**src/rtl/rp2a03_alu_seq.sv**
```systemverilog
// rp2a03_alu_seq
//
// Multi-cycle ALU for the CPU datapath. It splits DATA_W-bit operands into
// SLICE_W-bit slices and processes one slice per clock. A link bit carries the
// carry, or the shifted-out bit, from one slice to the next. It is used for
// 8-bit ALU operations and for 16-bit address arithmetic.
//
// Operations: ADD, SUB (6502 SBC), AND, EOR, OR, ASL, LSR, ROL, ROR, CMP,
// INC and DEC. Opcodes 12-15 are reserved. Each operation also produces the
// N/Z/C/V status flags.
//
// Optional feature macro: RP2A03_ALU_BCD_EN
//   When it is defined, ADD and SUB apply a per-nibble decimal adjust if
//   'decimal' was latched high. When it is undefined (the NES build),
//   'decimal' is ignored.
//
// Ports:
//   clk, rst_n           rising-edge clock; asynchronous active-low reset
//   in_valid / in_ready  request handshake; in_ready is high only in IDLE
//   op, a, b             opcode and operands; latched when a request is accepted
//   carry_in             carry/borrow-in; also the fill bit for rotates
//   decimal              decimal-mode request (used only with the macro)
//   out_valid/out_ready  result handshake; out_valid is high in DONE
//   result               DATA_W-bit result
//   flag_c/v/n/z         status flags, held until the next operation completes
module rp2a03_alu_seq #(
    parameter int DATA_W  = 8,
    parameter int SLICE_W = 8
) (
    input  logic              clk,
    input  logic              rst_n,
    input  logic              in_valid,
    output logic              in_ready,
    input  logic [3:0]        op,
    input  logic [DATA_W-1:0] a,
    input  logic [DATA_W-1:0] b,
    input  logic              carry_in,
    input  logic              decimal,
    output logic              out_valid,
    input  logic              out_ready,
    output logic [DATA_W-1:0] result,
    output logic              flag_c,
    output logic              flag_v,
    output logic              flag_n,
    output logic              flag_z
);

    localparam int N_SLICES = DATA_W / SLICE_W;
    localparam int K_W      = (N_SLICES > 1) ? $clog2(N_SLICES) : 1;
    localparam logic [K_W-1:0] K_LAST = K_W'(N_SLICES - 1);

    localparam logic [3:0] OP_ADD = 4'd0,  OP_SUB = 4'd1,  OP_AND = 4'd2,
                           OP_EOR = 4'd3,  OP_OR  = 4'd4,  OP_ASL = 4'd5,
                           OP_LSR = 4'd6,  OP_ROL = 4'd7,  OP_ROR = 4'd8,
                           OP_CMP = 4'd9,  OP_INC = 4'd10, OP_DEC = 4'd11;

    if ((SLICE_W < 1) || ((DATA_W % SLICE_W) != 0)) begin : g_bad_width
        $error("rp2a03_alu_seq: DATA_W must be a multiple of SLICE_W");
    end

    typedef enum logic [1:0] {S_IDLE, S_EXEC, S_DONE} state_t;

    state_t            state_q, state_d;
    logic [K_W-1:0]    k_q, k_d;
    logic [3:0]        op_q, op_d;
    logic [DATA_W-1:0] a_q, a_d, b_q, b_d, acc_q, acc_d, result_q, result_d;
    logic              link_q, link_d;
    logic              c_q, c_d, v_q, v_d, n_q, n_d, z_q, z_d;
    logic              dec_q, dec_d;

    logic [K_W-1:0]    idx;
    logic [31:0]       shamt;
    logic [SLICE_W-1:0] a_s, b_s, b_eff, slice_out;
    logic [SLICE_W:0]  sum, lsh, rsh;
    logic              link_n, v_slice, bcd_active;
    logic [DATA_W-1:0] acc_next;

`ifdef RP2A03_ALU_BCD_EN
    if ((SLICE_W % 4) != 0) begin : g_bad_bcd
        $error("rp2a03_alu_seq: decimal mode needs SLICE_W to be a multiple of 4");
    end

    // Decimal adjust, one nibble at a time. For subtraction, y is already
    // complemented. A nibble that produced no carry (a borrow) gets 6
    // subtracted from it, which is the same as adding 10 modulo 16.
    function automatic logic [SLICE_W:0] bcd_adjust(input logic [SLICE_W-1:0] x,
                                                    input logic [SLICE_W-1:0] y,
                                                    input logic cin,
                                                    input logic sub);
        logic [SLICE_W-1:0] digits;
        logic               c;
        logic [4:0]         s;
        digits = '0;
        c      = cin;
        for (int j = 0; j < SLICE_W / 4; j++) begin
            s = {1'b0, x[j*4 +: 4]} + {1'b0, y[j*4 +: 4]} + {4'b0, c};
            if (sub) begin
                c = s[4];
                if (!c) s = s + 5'd10;
            end else if (s > 5'd9) begin
                s = s + 5'd6;
                c = 1'b1;
            end else begin
                c = 1'b0;
            end
            digits[j*4 +: 4] = s[3:0];
        end
        return {c, digits};
    endfunction
`else
    logic unused_decimal;
    assign unused_decimal = decimal;
`endif

    always_ff @(posedge clk or negedge rst_n) begin
        if (!rst_n) begin
            state_q  <= S_IDLE;
            k_q      <= '0;
            op_q     <= '0;
            a_q      <= '0;
            b_q      <= '0;
            acc_q    <= '0;
            link_q   <= 1'b0;
            dec_q    <= 1'b0;
            result_q <= '0;
            c_q      <= 1'b0;
            v_q      <= 1'b0;
            n_q      <= 1'b0;
            z_q      <= 1'b0;
        end else begin
            state_q  <= state_d;
            k_q      <= k_d;
            op_q     <= op_d;
            a_q      <= a_d;
            b_q      <= b_d;
            acc_q    <= acc_d;
            link_q   <= link_d;
            dec_q    <= dec_d;
            result_q <= result_d;
            c_q      <= c_d;
            v_q      <= v_d;
            n_q      <= n_d;
            z_q      <= z_d;
        end
    end

    // Datapath for one slice. LSR and ROR walk from the MSB slice down, so
    // the bit shifted out of a higher slice fills the top of the next one.
    always_comb begin
        idx        = ((op_q == OP_LSR) || (op_q == OP_ROR)) ? (K_LAST - k_q) : k_q;
        shamt      = 32'(idx) * 32'(SLICE_W);
        a_s        = SLICE_W'(a_q >> shamt);
        b_s        = SLICE_W'(b_q >> shamt);
        case (op_q)
            OP_SUB, OP_CMP: b_eff = ~b_s;
            OP_INC:         b_eff = '0;
            OP_DEC:         b_eff = '1;
            default:        b_eff = b_s;
        endcase
        sum        = {1'b0, a_s} + {1'b0, b_eff} + {{SLICE_W{1'b0}}, link_q};
        lsh        = {a_s, link_q};
        rsh        = {link_q, a_s};
        v_slice    = (a_s[SLICE_W-1] == b_eff[SLICE_W-1]) && (sum[SLICE_W-1] != a_s[SLICE_W-1]);
        bcd_active = 1'b0;
        slice_out  = a_s;
        link_n     = 1'b0;
        case (op_q)
            OP_ADD, OP_SUB, OP_CMP, OP_INC, OP_DEC: begin
                slice_out = sum[SLICE_W-1:0];
                link_n    = sum[SLICE_W];
`ifdef RP2A03_ALU_BCD_EN
                if (dec_q && ((op_q == OP_ADD) || (op_q == OP_SUB))) begin
                    bcd_active          = 1'b1;
                    {link_n, slice_out} = bcd_adjust(a_s, b_eff, link_q, op_q == OP_SUB);
                end
`endif
            end
            OP_AND: slice_out = a_s & b_s;
            OP_EOR: slice_out = a_s ^ b_s;
            OP_OR:  slice_out = a_s | b_s;
            OP_ASL, OP_ROL: begin
                slice_out = lsh[SLICE_W-1:0];
                link_n    = lsh[SLICE_W];
            end
            OP_LSR, OP_ROR: begin
                slice_out = rsh[SLICE_W:1];
                link_n    = rsh[0];
            end
            default: begin
                slice_out = a_s;
                link_n    = 1'b0;
            end
        endcase
        acc_next = (acc_q & ~({{(DATA_W-SLICE_W){1'b0}}, {SLICE_W{1'b1}}} << shamt))
                 | ({{(DATA_W-SLICE_W){1'b0}}, slice_out} << shamt);
    end

    // Sequencing and result capture. Flags are taken on the last slice. For
    // ADD and SUB, that slice is always the MSB slice.
    always_comb begin
        state_d  = state_q;
        k_d      = k_q;
        op_d     = op_q;
        a_d      = a_q;
        b_d      = b_q;
        acc_d    = acc_q;
        link_d   = link_q;
        dec_d    = dec_q;
        result_d = result_q;
        c_d      = c_q;
        v_d      = v_q;
        n_d      = n_q;
        z_d      = z_q;
        case (state_q)
            S_IDLE: begin
                if (in_valid) begin
                    state_d = S_EXEC;
                    k_d     = '0;
                    op_d    = op;
                    a_d     = a;
                    b_d     = b;
                    dec_d   = decimal;
                    acc_d   = '0;
                    case (op)
                        OP_ADD, OP_SUB, OP_ROL, OP_ROR: link_d = carry_in;
                        OP_CMP, OP_INC:                 link_d = 1'b1;
                        default:                        link_d = 1'b0;
                    endcase
                end
            end
            S_EXEC: begin
                acc_d  = acc_next;
                link_d = link_n;
                if (k_q == K_LAST) begin
                    state_d  = S_DONE;
                    k_d      = '0;
                    result_d = acc_next;
                    n_d      = bcd_active ? sum[SLICE_W-1] : acc_next[DATA_W-1];
                    z_d      = (acc_next == '0);
                    c_d      = 1'b0;
                    v_d      = 1'b0;
                    case (op_q)
                        OP_ADD, OP_SUB: begin
                            c_d = link_n;
                            v_d = v_slice;
                        end
                        OP_CMP, OP_ASL, OP_LSR, OP_ROL, OP_ROR: c_d = link_n;
                        OP_AND, OP_EOR, OP_OR, OP_INC, OP_DEC: ;
                        default: begin
                            n_d = 1'b0;
                            z_d = 1'b0;
                        end
                    endcase
                end else begin
                    k_d = k_q + 1'b1;
                end
            end
            S_DONE: begin
                if (out_ready) state_d = S_IDLE;
            end
            default: state_d = S_IDLE;
        endcase
    end

    assign in_ready  = (state_q == S_IDLE);
    assign out_valid = (state_q == S_DONE);
    assign result    = result_q;
    assign flag_c    = c_q;
    assign flag_v    = v_q;
    assign flag_n    = n_q;
    assign flag_z    = z_q;

endmodule

```
**config.mk**
```make
export PLATFORM = asap7
export DESIGN_NAME = rp2a03_alu_seq
export DESIGN_NICKNAME = d
export VERILOG_FILES = /design/src/rtl/rp2a03_alu_seq.sv
export SDC_FILE = /design/constraint.sdc
export NUM_CORES = 1
export LEC_CHECK = 0
export BUFFER_PORTS_ARGS = -buffer_cell BUFx4_ASAP7_75t_R
export CAP_MARGIN = 20
export CORE_UTILIZATION = 53
export CORNER = WC
export CTS_CLUSTER_SIZE = 10
export DETAILED_ROUTE_END_ITERATION = 6
export PLACE_DENSITY = 0.8
export SYNTH_ARGS = -nofsm -noshare
export SYNTH_HDL_FRONTEND = slang
export SYNTH_SLANG_ARGS = --single-unit
export TNS_END_PERCENT = 50
```
**constraint.sdc**
```tcl
# times in ps, capacitances in fF
create_clock -name clk -period 843 [get_ports clk]
set_clock_uncertainty 15 [all_clocks]
set_input_delay 126.45 -clock clk [delete_from_list [all_inputs] [get_ports clk]]
set_output_delay 126.45 -clock clk [all_outputs]
set_load 2 [all_outputs]
```
==> impl.org, run 1 <==
** Setup path
- Crit path capture :: flag_c$_DFFE_PN0P_
- Arrival @ worst endpoint :: approximately 810 ps
- Kind of start point of the critical path :: register
- Counting cells, the worst reg-to-reg path comes to 12.
- Launch point of the critical path :: op_q[3]$_DFFE_PN0P_
- By startpoint and endpoint, the worst setup path is classified as reg -> reg.
- The endpoint identified for the worst register-to-register timing path is flag_c$_DFFE_PN0P_.
- Crit Path Max Fanout :: 7
- Endpoint class of the critical path :: register
- Reg2Reg Launch Point :: op_q[3]$_DFFE_PN0P_
- Data on the critical path is required at its endpoint by just under 900 ps.
- Across all register-to-register paths, the minimum setup slack is between 60 and 70 ps.

** STA
- Final hold slack :: roughly 46 ps
- Total of endpoints with negative setup slack in the final report :: 0
- The clock period could shrink to 779 ps.
- The total count of hold-check failures in the final report was 0.
- Timing-limited maximum frequency :: around 1300 MHz
- Final cycle utilization of the critical path :: 0.924
- Relative slew slack :: 0.329
- Least setup slack across all paths after layout :: approximately 64 ps
- In the final timing run, aggregate negative setup slack is 0 ps.
- The number of pins exceeding their max-slew limit in the final report is 0.
- Unrepaired setup endpoints after global routing :: no
- At the pin with the least slew margin, the transition time is around 210 ps.

** Finish
- The number of antenna diodes in the final layout is 0.
- The layout has 455 filler cells.
- Area used by sequential logic in the layout :: 13.3 µm²
- Area added between synthesis and finish :: 13.4%
- The net count of the finished layout is 420.
- The multi-input combinational cells in the finished layout cover a total of approximately 26 µm².
- For this run, the share of the core covered by cells in the final layout is 0.619.
- Share of post-route cells with drive strength above 1 :: 0.357
- Once layout is done, the placed cells without fillers occupy ~50 µm².

** Yosys
- For this run, the leading register cell type out of synthesis is DFFASRHQNx1_ASAP7_75t_R.
- Yosys attributes the largest share of cell area to DFFASRHQNx1_ASAP7_75t_R, AO21x1_ASAP7_75t_R, NOR2x1_ASAP7_75t_R.
- Top cell types by occurrence after synthesis :: AO21x1_ASAP7_75t_R, INVx1_ASAP7_75t_R, DFFASRHQNx1_ASAP7_75t_R
- Share of the yosys chip area belonging to registers :: 0.303
- Gate count after technology mapping :: 337
- Number of warning messages in the yosys log :: 1
- Synthesis instantiated 44 different standard cells from the library.
- The largest total area in the synthesized netlist belongs to DFFASRHQNx1_ASAP7_75t_R.
- Each instance of the synthesized netlist takes up on average 0.130 µm².
- Syn Std Cell Area :: between 40 and 50 µm²
- The share of synthesized area in the top cell type comes to 0.303.
- Number of storage elements in the synthesis netlist :: 35
- Counting flops with an async set or reset pin after synthesis yields a share of 1.00.

** Floorplanning
- Number of placement rows :: 33
- In this run the standard cell core region covers 80.4 µm².
- Vertical extent of the die :: around 11 µm
- 40 I/O pins were placed.
- For this configuration, the core starts out at a cell density of 0.546.
- Horiz. Die Dim :: 11.1 µm
- Area of the die :: roughly 120 µm²

** Placement
- Routability-driven placement finished with a final weighted congestion of about 0.56.
- Post-DP Area :: slightly below 50 µm²
- Pre-CTS WS :: ~74 ps
- Final HPWL DP :: about 620 µm
- The count of buffers added on input and output ports is 38.

** Detailed routing
- For this block, the via count after detailed routing is ~3.3k.
- Dividing the detail-routed wire length by the instance count gives 1.82 µm.
- Count of antenna-violating nets left after detailed routing :: 0
- Number of DRC markers after the initial detailed-route iteration :: 105
- In the routed layout, each cell is associated on average with a via count of about 7.1.
- DR pass1 iterations :: 4
- Summed over all layers, the routed wires come to 835 µm.
- After detailed routing, the number of remaining DRC violations is 0.

** GRT
- Across every metal layer, demand over resource in global routing totals 0.0841.
- Global route total overflow :: 0
- Largest net degree at the start of global routing :: 36
- Via count of the first global-routing pass :: ~3k
- Global-route wire length before repair :: approximately 1.4 mm

** Clocking
- The cell sitting at the root of the clock tree is a BUFx2_ASAP7_75t_R.
- CTS Buf Count :: 5
- Clock-pin slew was measured on the worst setup and hold paths at 52 ps.
- CTS sink cnt :: 35
- Worst-Skew Late Latency :: about 80 ps
- Clock tree from TritonCTS :: done
- Maximum level of the CTS H-tree :: 2
- Buffer depth of the longest clock path :: 2
- Resize count post-CTS :: 0
- Setup Buffers After CTS :: 0
- # hold bufs at CTS :: 0

** Pwr
- Across the VDD grid, the largest voltage drop is between 2000 and 2500 µV.
- For this design the static power due to leakage is 469 nW.
- Cell area power density :: about 8200 nW/µm²

** Run
- Max-cap violations in this run came to 0.

** Min path
- In this run the worst hold path is classified as in -> async.

** Outcome
- Run status :: finished, final reports clean
==> through the flow <==
step                      cells  total power, mW
after detailed placement    451            0.382
after global placement      451            0.377
after CTS                   458            0.406
after floorplan             371            0.354
after global routing        458            0.423
final                       458            0.407
==> report_power, final <==
group	total [mW]	switching [mW]	internal, mW
clock	0.0243	0.0126	0.0117
sequential	0.0994	0.0335	0.0658
combinational	0.283	0.133	0.150
total	0.407	0.179	0.227
==> kinds of logic after synthesis <==
group	share of synthesized area
and+or+nand+nor	0.180
xor gates and xnor gates	0.0372
buffers and inverters	0.104
other	0.000998
AOI/OAI and AO/OA	0.357
DFF	0.303
adders and majority gates	0.0183
==> cell usage in the layout, fill, tap and decap left out, types with 2 or more instances in the layout <==
| cell | count |
|---|---|
| BUFx2_ASAP7_75t_R | 12 |
| NOR2x1_ASAP7_75t_R | 33 |
| AO31x2_ASAP7_75t_R | 8 |
| OA31x2_ASAP7_75t_R | 2 |
| OA222x2_ASAP7_75t_R | 3 |
| FAx1_ASAP7_75t_R | 2 |
| AND3x1_ASAP7_75t_R | 13 |
| AOI211x1_ASAP7_75t_R | 3 |
| OA211x2_ASAP7_75t_R | 16 |
| OR2x2_ASAP7_75t_R | 5 |
| INVx1_ASAP7_75t_R | 36 |
| TIEHIx1_ASAP7_75t_R | 35 |
| MAJx2_ASAP7_75t_R | 3 |
| XNOR2x1_ASAP7_75t_R | 2 |
| AO22x1_ASAP7_75t_R | 3 |
| AOI221x1_ASAP7_75t_R | 3 |
| OAI21x1_ASAP7_75t_R | 2 |
| NAND2x1_ASAP7_75t_R | 10 |
| BUFx4_ASAP7_75t_R | 38 |
| AO21x1_ASAP7_75t_R | 36 |
| AO221x1_ASAP7_75t_R | 9 |
| OA21x2_ASAP7_75t_R | 22 |
| OA33x2_ASAP7_75t_R | 3 |
| AND2x2_ASAP7_75t_R | 10 |
| OR3x1_ASAP7_75t_R | 10 |
| AO32x1_ASAP7_75t_R | 6 |
| AOI21x1_ASAP7_75t_R | 8 |
| OR5x1_ASAP7_75t_R | 2 |
| DFFASRHQNx1_ASAP7_75t_R | 35 |
| AND4x1_ASAP7_75t_R | 2 |
| XNOR2x2_ASAP7_75t_R | 6 |
| XOR2x2_ASAP7_75t_R | 2 |
==> critical path, stage by stage (launching register included) <==
cell and delay [ps]:
DFFASRHQNx1_ASAP7_75t_R 141, INVx3_ASAP7_75t_R 22, AND3x1_ASAP7_75t_R 32, OR2x2_ASAP7_75t_R 35
AO221x1_ASAP7_75t_R 51, FAx1_ASAP7_75t_R 70, FAx1_ASAP7_75t_R 72, MAJx2_ASAP7_75t_R 69
AO32x1_ASAP7_75t_R 49, OR4x1_ASAP7_75t_R 73, MAJx2_ASAP7_75t_R 51, OA21x2_ASAP7_75t_R 43
AOI211x1_ASAP7_75t_R 22
==> state kept, by name, summed over array words and instances, names as in the netlist <==
name	count
op_q	4
a_q	8
result	8
state_q	2
b_q	8
flag_v	1
flag_z	1
flag_n	1
link_q	1
flag_c	1
==> final cells by class <==
| cell class | count | area share |
|---|---|---|
| multi-input combinational | 230 | 0.522 |
| clock buffer | 7 | 0.0150 |
| tap | 66 | 0.0387 |
| timing repair buffer | 46 | 0.0900 |
| tie | 35 | 0.0308 |
| inverter | 39 | 0.0367 |
| sequential | 35 | 0.267 |
==> metal layers <==
layer	global-route usage	wire [µm]	vias to the layer above	share of wire
M1	-	-	1261	-
M2	0.195	310	1766	0.37
M3	0.171	421	208	0.50
M4	0.0246	86	23	0.10
M5	0.0181	17	0	0.020
M6	0	0	0	0
M7	0	0	-	0
==> how the worst min path moves through the flow <==
stage	start	to
finish	rst_n	flag_z$_DFFE_PN0P_
global route	rst_n	flag_z$_DFFE_PN0P_
CTS	rst_n	b_q[1]$_DFFE_PN0P_
detailed placement	result[4]$_DFFE_PN0P_	result[4]$_DFFE_PN0P_
global placement	flag_n$_DFFE_PN0P_	flag_n$_DFFE_PN0P_
floorplan	result[1]$_DFFE_PN0P_	result[1]$_DFFE_PN0P_
Note: power is estimated with default switching activity, not from simulation.
==> run 2: changes to the inputs <==
Settings changed: ABC_AREA set to 0, CTS_BUF_LIST set to BUFx2_ASAP7_75t_R.
==> impl.org, run 2 (synthesis results as in run 1) <==
** Outcome
- The run finished with clean final reports.

** Clocking
- The H-tree generated during clock tree synthesis spans 2 levels.
- CTS Buf Count :: 5
- Post-CTS repair changed the size of 0 cells.
- CTS sink cnt :: 35
- After clock tree synthesis, the clock-pin slew on the worst setup and hold paths is approximately 52 ps.
- Buffer depth of the longest clock path :: 2
- TritonCTS built the clock tree.
- Setup Buffers After CTS :: 0
- The tree is rooted in a BUFx2_ASAP7_75t_R.
- Hold repair after CTS inserted 0 buffers.
- Worst-Skew Late Latency :: a little under 80 ps

** STA
- Least setup slack across all paths after layout :: just under 70 ps
- Setup violations remaining at the end of the flow were counted as 0.
- The number of pins exceeding their max-slew limit in the final report was 0.
- Setup repair after global routing left no endpoint under its margin.
- The worst path needs about 780 ps of the cycle, external delays included.
- Worst Tran Pin Value :: ~210 ps
- Final cycle utilization of the critical path :: 0.920
- Post-route setup TNS :: 0 ps
- Relative slew slack :: 0.329
- Based on the critical path, the design can be clocked at up to around 1300 MHz.
- The total count of hold-check failures in the final report is 0.

** Pwr
- Cell internal power was estimated by the tool at 221 µW.
- The design draws approximately 400 µW.
- Logic pwr share :: 0.707
- Static leakage power :: approximately 460 nW
- Share of total power in sequential cells :: 0.248
- Fraction of power spent switching nets :: 0.448
- Clock group share of total power :: 0.045
- Dividing total power by cell area gives a power density of around 8100 nW/µm².
- Switching power summed over all nets :: approximately 180 µW
- Maximum VDD drop :: around 2400 µV

** Run
- Number of violations of the max-capacitance limit :: 0

** Finish
- Leading cell type in the layout, fill and taps excluded :: BUFx4_ASAP7_75t_R
- Once layout is complete, the utilization of the core stands at 0.615.
- Area added between synthesis and finish :: 12.8%
- Nets@finish :: 420
- Number of filler instances in the final layout :: between 400 and 500
- Share of post-route cells with drive strength above 1 :: 0.357
- In the layout the commonest cells are BUFx4_ASAP7_75t_R, INVx1_ASAP7_75t_R, AO21x1_ASAP7_75t_R, DFFASRHQNx1_ASAP7_75t_R, TIEHIx1_ASAP7_75t_R.
- 0 antenna diodes ended up in the layout.

** GRT
- M2 is the most crowded layer.
- Overall track demand over capacity in global routing :: 0.0844
- Entering global routing, the biggest net connects 36 pins.
- GR Util M3 :: 0.172
- Grt M2 use :: 0.195
- Global-route wire length before repair :: 1.38 mm
- The via count of the first global-routing pass came to ~3k.
- Global route total overflow :: 0
- In the global route stage, M4 resource usage came out at 0.0246.

** Setup path
- Endpoint class of the critical path :: register
- Critical setup path kind :: reg -> reg
- Critical-path cell with the highest stage delay :: DFFASRHQNx1_ASAP7_75t_R
- In this run the number of cells on the critical path is 12.
- The endpoint identified for the worst register-to-register timing path is flag_c$_DFFE_PN0P_.
- The kind of cell with the highest combined delay along the critical path is adder cells.
- At the worst endpoint, the required time is between 800 and 900 ps.
- Register-to-register setup slack :: between 60 and 70 ps
- Reg2Reg Launch Point :: op_q[3]$_DFFE_PN0P_
- Along the worst path, the maximum fanout reaches 7.
- Worst-case reg-to-reg path depth :: 12
- Delay of the slowest critical-path stage :: approximately 140 ps
- The worst setup path is launched from a register.
- Traced cell by cell, the critical path runs through INVx3, AND3x1, OR2x2, AO221x1, FAx1, FAx1, MAJx2, AO32x1, OR4x1, MAJx2, OA21x2, AOI211x1.
- Data on the critical path arrives at its endpoint at ~810 ps.
- The critical path starts at op_q[3]$_DFFE_PN0P_.
- Buffer and inverter count on the worst path :: 1

** Floorplanning
- The floorplan has 33 rows.
- Io pins :: 40
- Horiz. Die Dim :: 11.1 µm
- The initial utilization of the core area, before any placement, comes to 0.546.
- The floorplan step defined a die boundary enclosing about 120 µm².
- Vertical extent of the die :: 11.1 µm
- Core region area :: around 80 µm²

** Detailed routing
- The final layout contains routed wiring with a total length of roughly 840 µm.
- The first detailed-routing pass ran for 4 iterations.
- After detailed routing, the number of vias per cell comes to 7.22.
- For this run, design rule violations remaining after detail routing come to 0.
- After detailed routing, the average wire length per cell comes to 1.83 µm.
- Once detail routing completed, the nets flagged for antenna violations numbered 0.
- Via Count :: 3,308
- Number of DRC markers after the initial detailed-route iteration :: 110

** Placement
- Gpl congestion :: roughly 0.56
- After legalization and detailed placement, the total HPWL measured 623 µm.
- The count of buffers added on input and output ports is 38.
- Timing analysis after detailed placement gives a worst setup slack of about 74 ps.

** Min path
- Type of the worst min-delay path :: in -> async
## run 2: through the flow
stage | hold WS (ps) | instances | cell area (µm²)
detailed placement | 69.6 | 451 | 49.0
global placement | 68.8 | 451 | 49.0
finish | 47.3 | 458 | 49.5
CTS | 49.4 | 458 | 49.5
floorplan | 65.6 | 371 | 45.3
global route | 47.5 | 458 | 49.5
## run 2: area by class of cell
cell class              count  area, µm²  share of cell area
clock inverters             2      0.117             0.00236
multi-input cells         230       26.0               0.525
well taps                  66       1.92              0.0389
repair buffers             46       4.48              0.0905
clock buffers               5      0.365             0.00737
inverters                  39       1.82              0.0369
flip-flops and latches     35       13.3               0.268
tie cells                  35       1.53              0.0310
## run 2: worst max path at each step
stage	to
after detailed placement	flag_c$_DFFE_PN0P_
final	flag_c$_DFFE_PN0P_
after global routing	flag_c$_DFFE_PN0P_
after floorplan	flag_z$_DFFE_PN0P_
after CTS	flag_c$_DFFE_PN0P_
after global placement	flag_c$_DFFE_PN0P_
## run 2: routing by layer
metal  wire, µm  up-vias
M7            0        -
M6            0        0
M5           18        0
M4           86       25
M3          424      201
M2          310     1821
M1            -     1261
## run 2: power by group through the flow
stage / sequential (mW) / combinational [mW] / clock, mW
6_report: 0.0995 / 0.284 / 0.0179
5_1_grt: 0.102 / 0.296 / 0.0194
4_1_cts: 0.0990 / 0.282 / 0.0181
3_5_place_dp: 0.100 / 0.281 / 0
3_3_place_gp: 0.0995 / 0.277 / 0
2_1_floorplan: 0.0784 / 0.276 / 0
==> run 3: changes to the inputs <==
Settings changed: CORE_UTILIZATION 53 to 45, CTS_BUF_LIST BUFx2_ASAP7_75t_R to unset, PLACE_DENSITY 0.8 to 0.71.
==> impl.org, run 3 (synthesis results as in run 1) <==
** Clocking
- After clock tree synthesis, the setup repair step added 0 buffers.
- CTS Buf Count :: 5
- For this design, the sink count on the clock tree is 35.
- Worst-Skew Late Latency :: ~80 ps
- The number of hold buffers added after CTS was 0.
- CTS built an H-tree with a depth of 2.
- The cell sitting at the root of the clock tree is a BUFx2_ASAP7_75t_R.
- TritonCTS built the clock tree.
- After clock tree synthesis, the clock-pin slew on the worst setup and hold paths is roughly 54 ps.
- The longest clock path from root to sink contains 2 buffers.
- Gates resized during post-CTS repair numbered 0.

** Run
- Number of violations of the max-capacitance limit :: 0

** Setup path
- Capturing point of the worst reg2reg path :: flag_c$_DFFE_PN0P_
- The critical path in this run is classified as reg -> reg.
- Reg2Reg Launch Point :: op_q[1]$_DFFE_PN0P_
- Kind of start point of the critical path :: register
- The worst setup path is captured at a register.
- For the worst flop-to-flop path, the logic depth is 12.
- For the worst setup path, the data required time is approximately 870 ps.
- In this run the register-to-register setup slack is 50 ps.
- At the worst endpoint, the arrival time is just over 800 ps.
- Along the worst path, the maximum fanout reaches 8.

** Finish
- The library cell used most frequently in the layout, excluding fill and tap cells, is BUFx4_ASAP7_75t_R.
- Top library cells by usage in the layout, fill and taps aside :: BUFx4_ASAP7_75t_R, INVx1_ASAP7_75t_R, AO21x1_ASAP7_75t_R, DFFASRHQNx1_ASAP7_75t_R, TIEHIx1_ASAP7_75t_R
- Of the cells placed in the final design, the portion with a size suffix greater than 1 is 0.355.
- Number of filler instances in the final layout :: 557
- In the final layout, flip-flops and latches occupy 13.3 µm².
- 0 antenna diodes ended up in the layout.
- Nets@finish :: between 400 and 500
- The area growth from synthesis to layout is 13.1%.
- Summing all multi-input logic gate instances after layout gives roughly 26 µm².

** STA
- Max Slew Vio Count :: 0
- On the final layout, the worst hold slack is around 47 ps.
- For the pin with the worst max-slew slack, the measured transition is between 200 and 250 ps.
- Final cycle utilization of the critical path :: 0.941
- After routing, the total negative slack on setup checks comes to 0 ps.
- Setup repair after global routing left no endpoint under its margin.
- Relative slew slack :: 0.324
- Timing would allow up to 1260 MHz.
- Shortest period the worst path allows :: between 700 and 800 ps
- Number of failing hold endpoints at the final stage :: 0
- Setup violations remaining at the end of the flow were counted as 0.

** Floorplanning
- Core region area :: about 96 µm²
- The floorplan has 36 rows.
- Area of the die :: 141 µm²
- Io pins :: 40
- Vertical extent of the die :: 11.9 µm
- Horiz. Die Dim :: between 10 and 15 µm
- The initial utilization of the core area, before any placement, comes to 0.459.

** Detailed routing
- Number of DRC markers after the initial detailed-route iteration :: 75
- The first TritonRoute pass finished after 4 iterations.
- Average wire per standard cell :: 1.78 µm
- After detailed routing, the number of remaining DRC violations is 0.
- The count of nets left with antenna violations once routing finished came out at 0.
- Via Count :: between 3k and 4k
- Post-detailed-routing wire length :: 826 µm
- Average vias per placed instance :: between 6 and 7

** Placement
- Detailed placement finished with a half-perimeter wire length of approximately 630 µm.
- The count of buffers added on input and output ports is 38.
- Gpl congestion :: ~0.56

** Pwr
- Sum of internal, switching and leakage power :: 399 µW
- Across the VDD grid, the largest voltage drop is 2580 µV.
- Static leakage power :: between 400 and 500 nW
- Cell area power density :: approximately 8000 nW/µm²

** GRT
- Largest net degree at the start of global routing :: 36
- After global routing the overflow that remains totals 0.
- For this run, the total global-route usage over all layers was measured as 0.0746.
- Via count of the first global-routing pass :: roughly 3k
- Global-route wire length before repair :: about 1.4 mm

** Outcome
- Run status :: finished, final reports clean

** Min path
- The path class of the tightest hold or removal check is in -> async.
==> run 3: cell count changes in the layout (fill, tap and decap cells not counted), sizes merged <==
cell / change
INV: -1
==> run 3: where the power goes <==
group	internal [mW]	total, mW	switching [mW]	leakage [nW]
clock	0.00605	0.0186	0.0125	6.72
sequential	0.0658	0.0993	0.0334	82.2
combinational	0.149	0.281	0.131	373
==> run 3: worst max path at each step <==
| stage | start | to |
|---|---|---|
| 3_3_place_gp | op_q[1]$_DFFE_PN0P_ | flag_c$_DFFE_PN0P_ |
| 4_1_cts | op_q[1]$_DFFE_PN0P_ | flag_c$_DFFE_PN0P_ |
| 5_1_grt | op_q[1]$_DFFE_PN0P_ | flag_c$_DFFE_PN0P_ |
| 3_5_place_dp | op_q[1]$_DFFE_PN0P_ | flag_c$_DFFE_PN0P_ |
| 2_1_floorplan | op_q[2]$_DFFE_PN0P_ | flag_z$_DFFE_PN0P_ |
| 6_report | op_q[1]$_DFFE_PN0P_ | flag_c$_DFFE_PN0P_ |
==> run 3: critical path, stage by stage (launching register included) <==
cell,delay [ps]
DFFASRHQNx1_ASAP7_75t_R,135
INVx6_ASAP7_75t_R,33
AND3x1_ASAP7_75t_R,34
OR2x2_ASAP7_75t_R,35
AO221x1_ASAP7_75t_R,51
FAx1_ASAP7_75t_R,72
FAx1_ASAP7_75t_R,73
MAJx2_ASAP7_75t_R,69
AO32x1_ASAP7_75t_R,49
OR4x1_ASAP7_75t_R,73
MAJx2_ASAP7_75t_R,51
OA21x2_ASAP7_75t_R,43
AOI211x1_ASAP7_75t_R,24
==> run 3: metrics by stage <==
step | setup WS (ps) | cells | utilization | cell area (µm²)
after floorplan | 62.7 | 371 | - | 45.3
after global placement | 67.6 | 456 | 0.514 | 49.1
after detailed placement | 61.6 | 456 | 0.514 | 49.1
after CTS | 51.1 | 463 | 0.519 | 49.6
after global routing | 25.9 | 463 | 0.519 | 49.6
final | 50.1 | 463 | 0.519 | 49.6
==> run 3: routing by layer <==
| layer | vias to the layer above | wire [µm] | global-route usage |
|---|---|---|---|
| M1 | 1259 | - | - |
| M2 | 1680 | 302 | 0.175 |
| M3 | 240 | 396 | 0.149 |
| M4 | 26 | 107 | 0.0236 |
| M5 | 0 | 19 | 0.0163 |
| M6 | 0 | 0 | 0 |
| M7 | - | 0 | 0 |
==> run 3: area by class of cell <==
cell class,instances,share of cell area
timing repair buffer,45,0.0888
tap,72,0.0423
clock inverter,1,0.00147
inverter,39,0.0368
clock buffer,6,0.00882
multi-input combinational,230,0.523
tie,35,0.0309
sequential,35,0.268
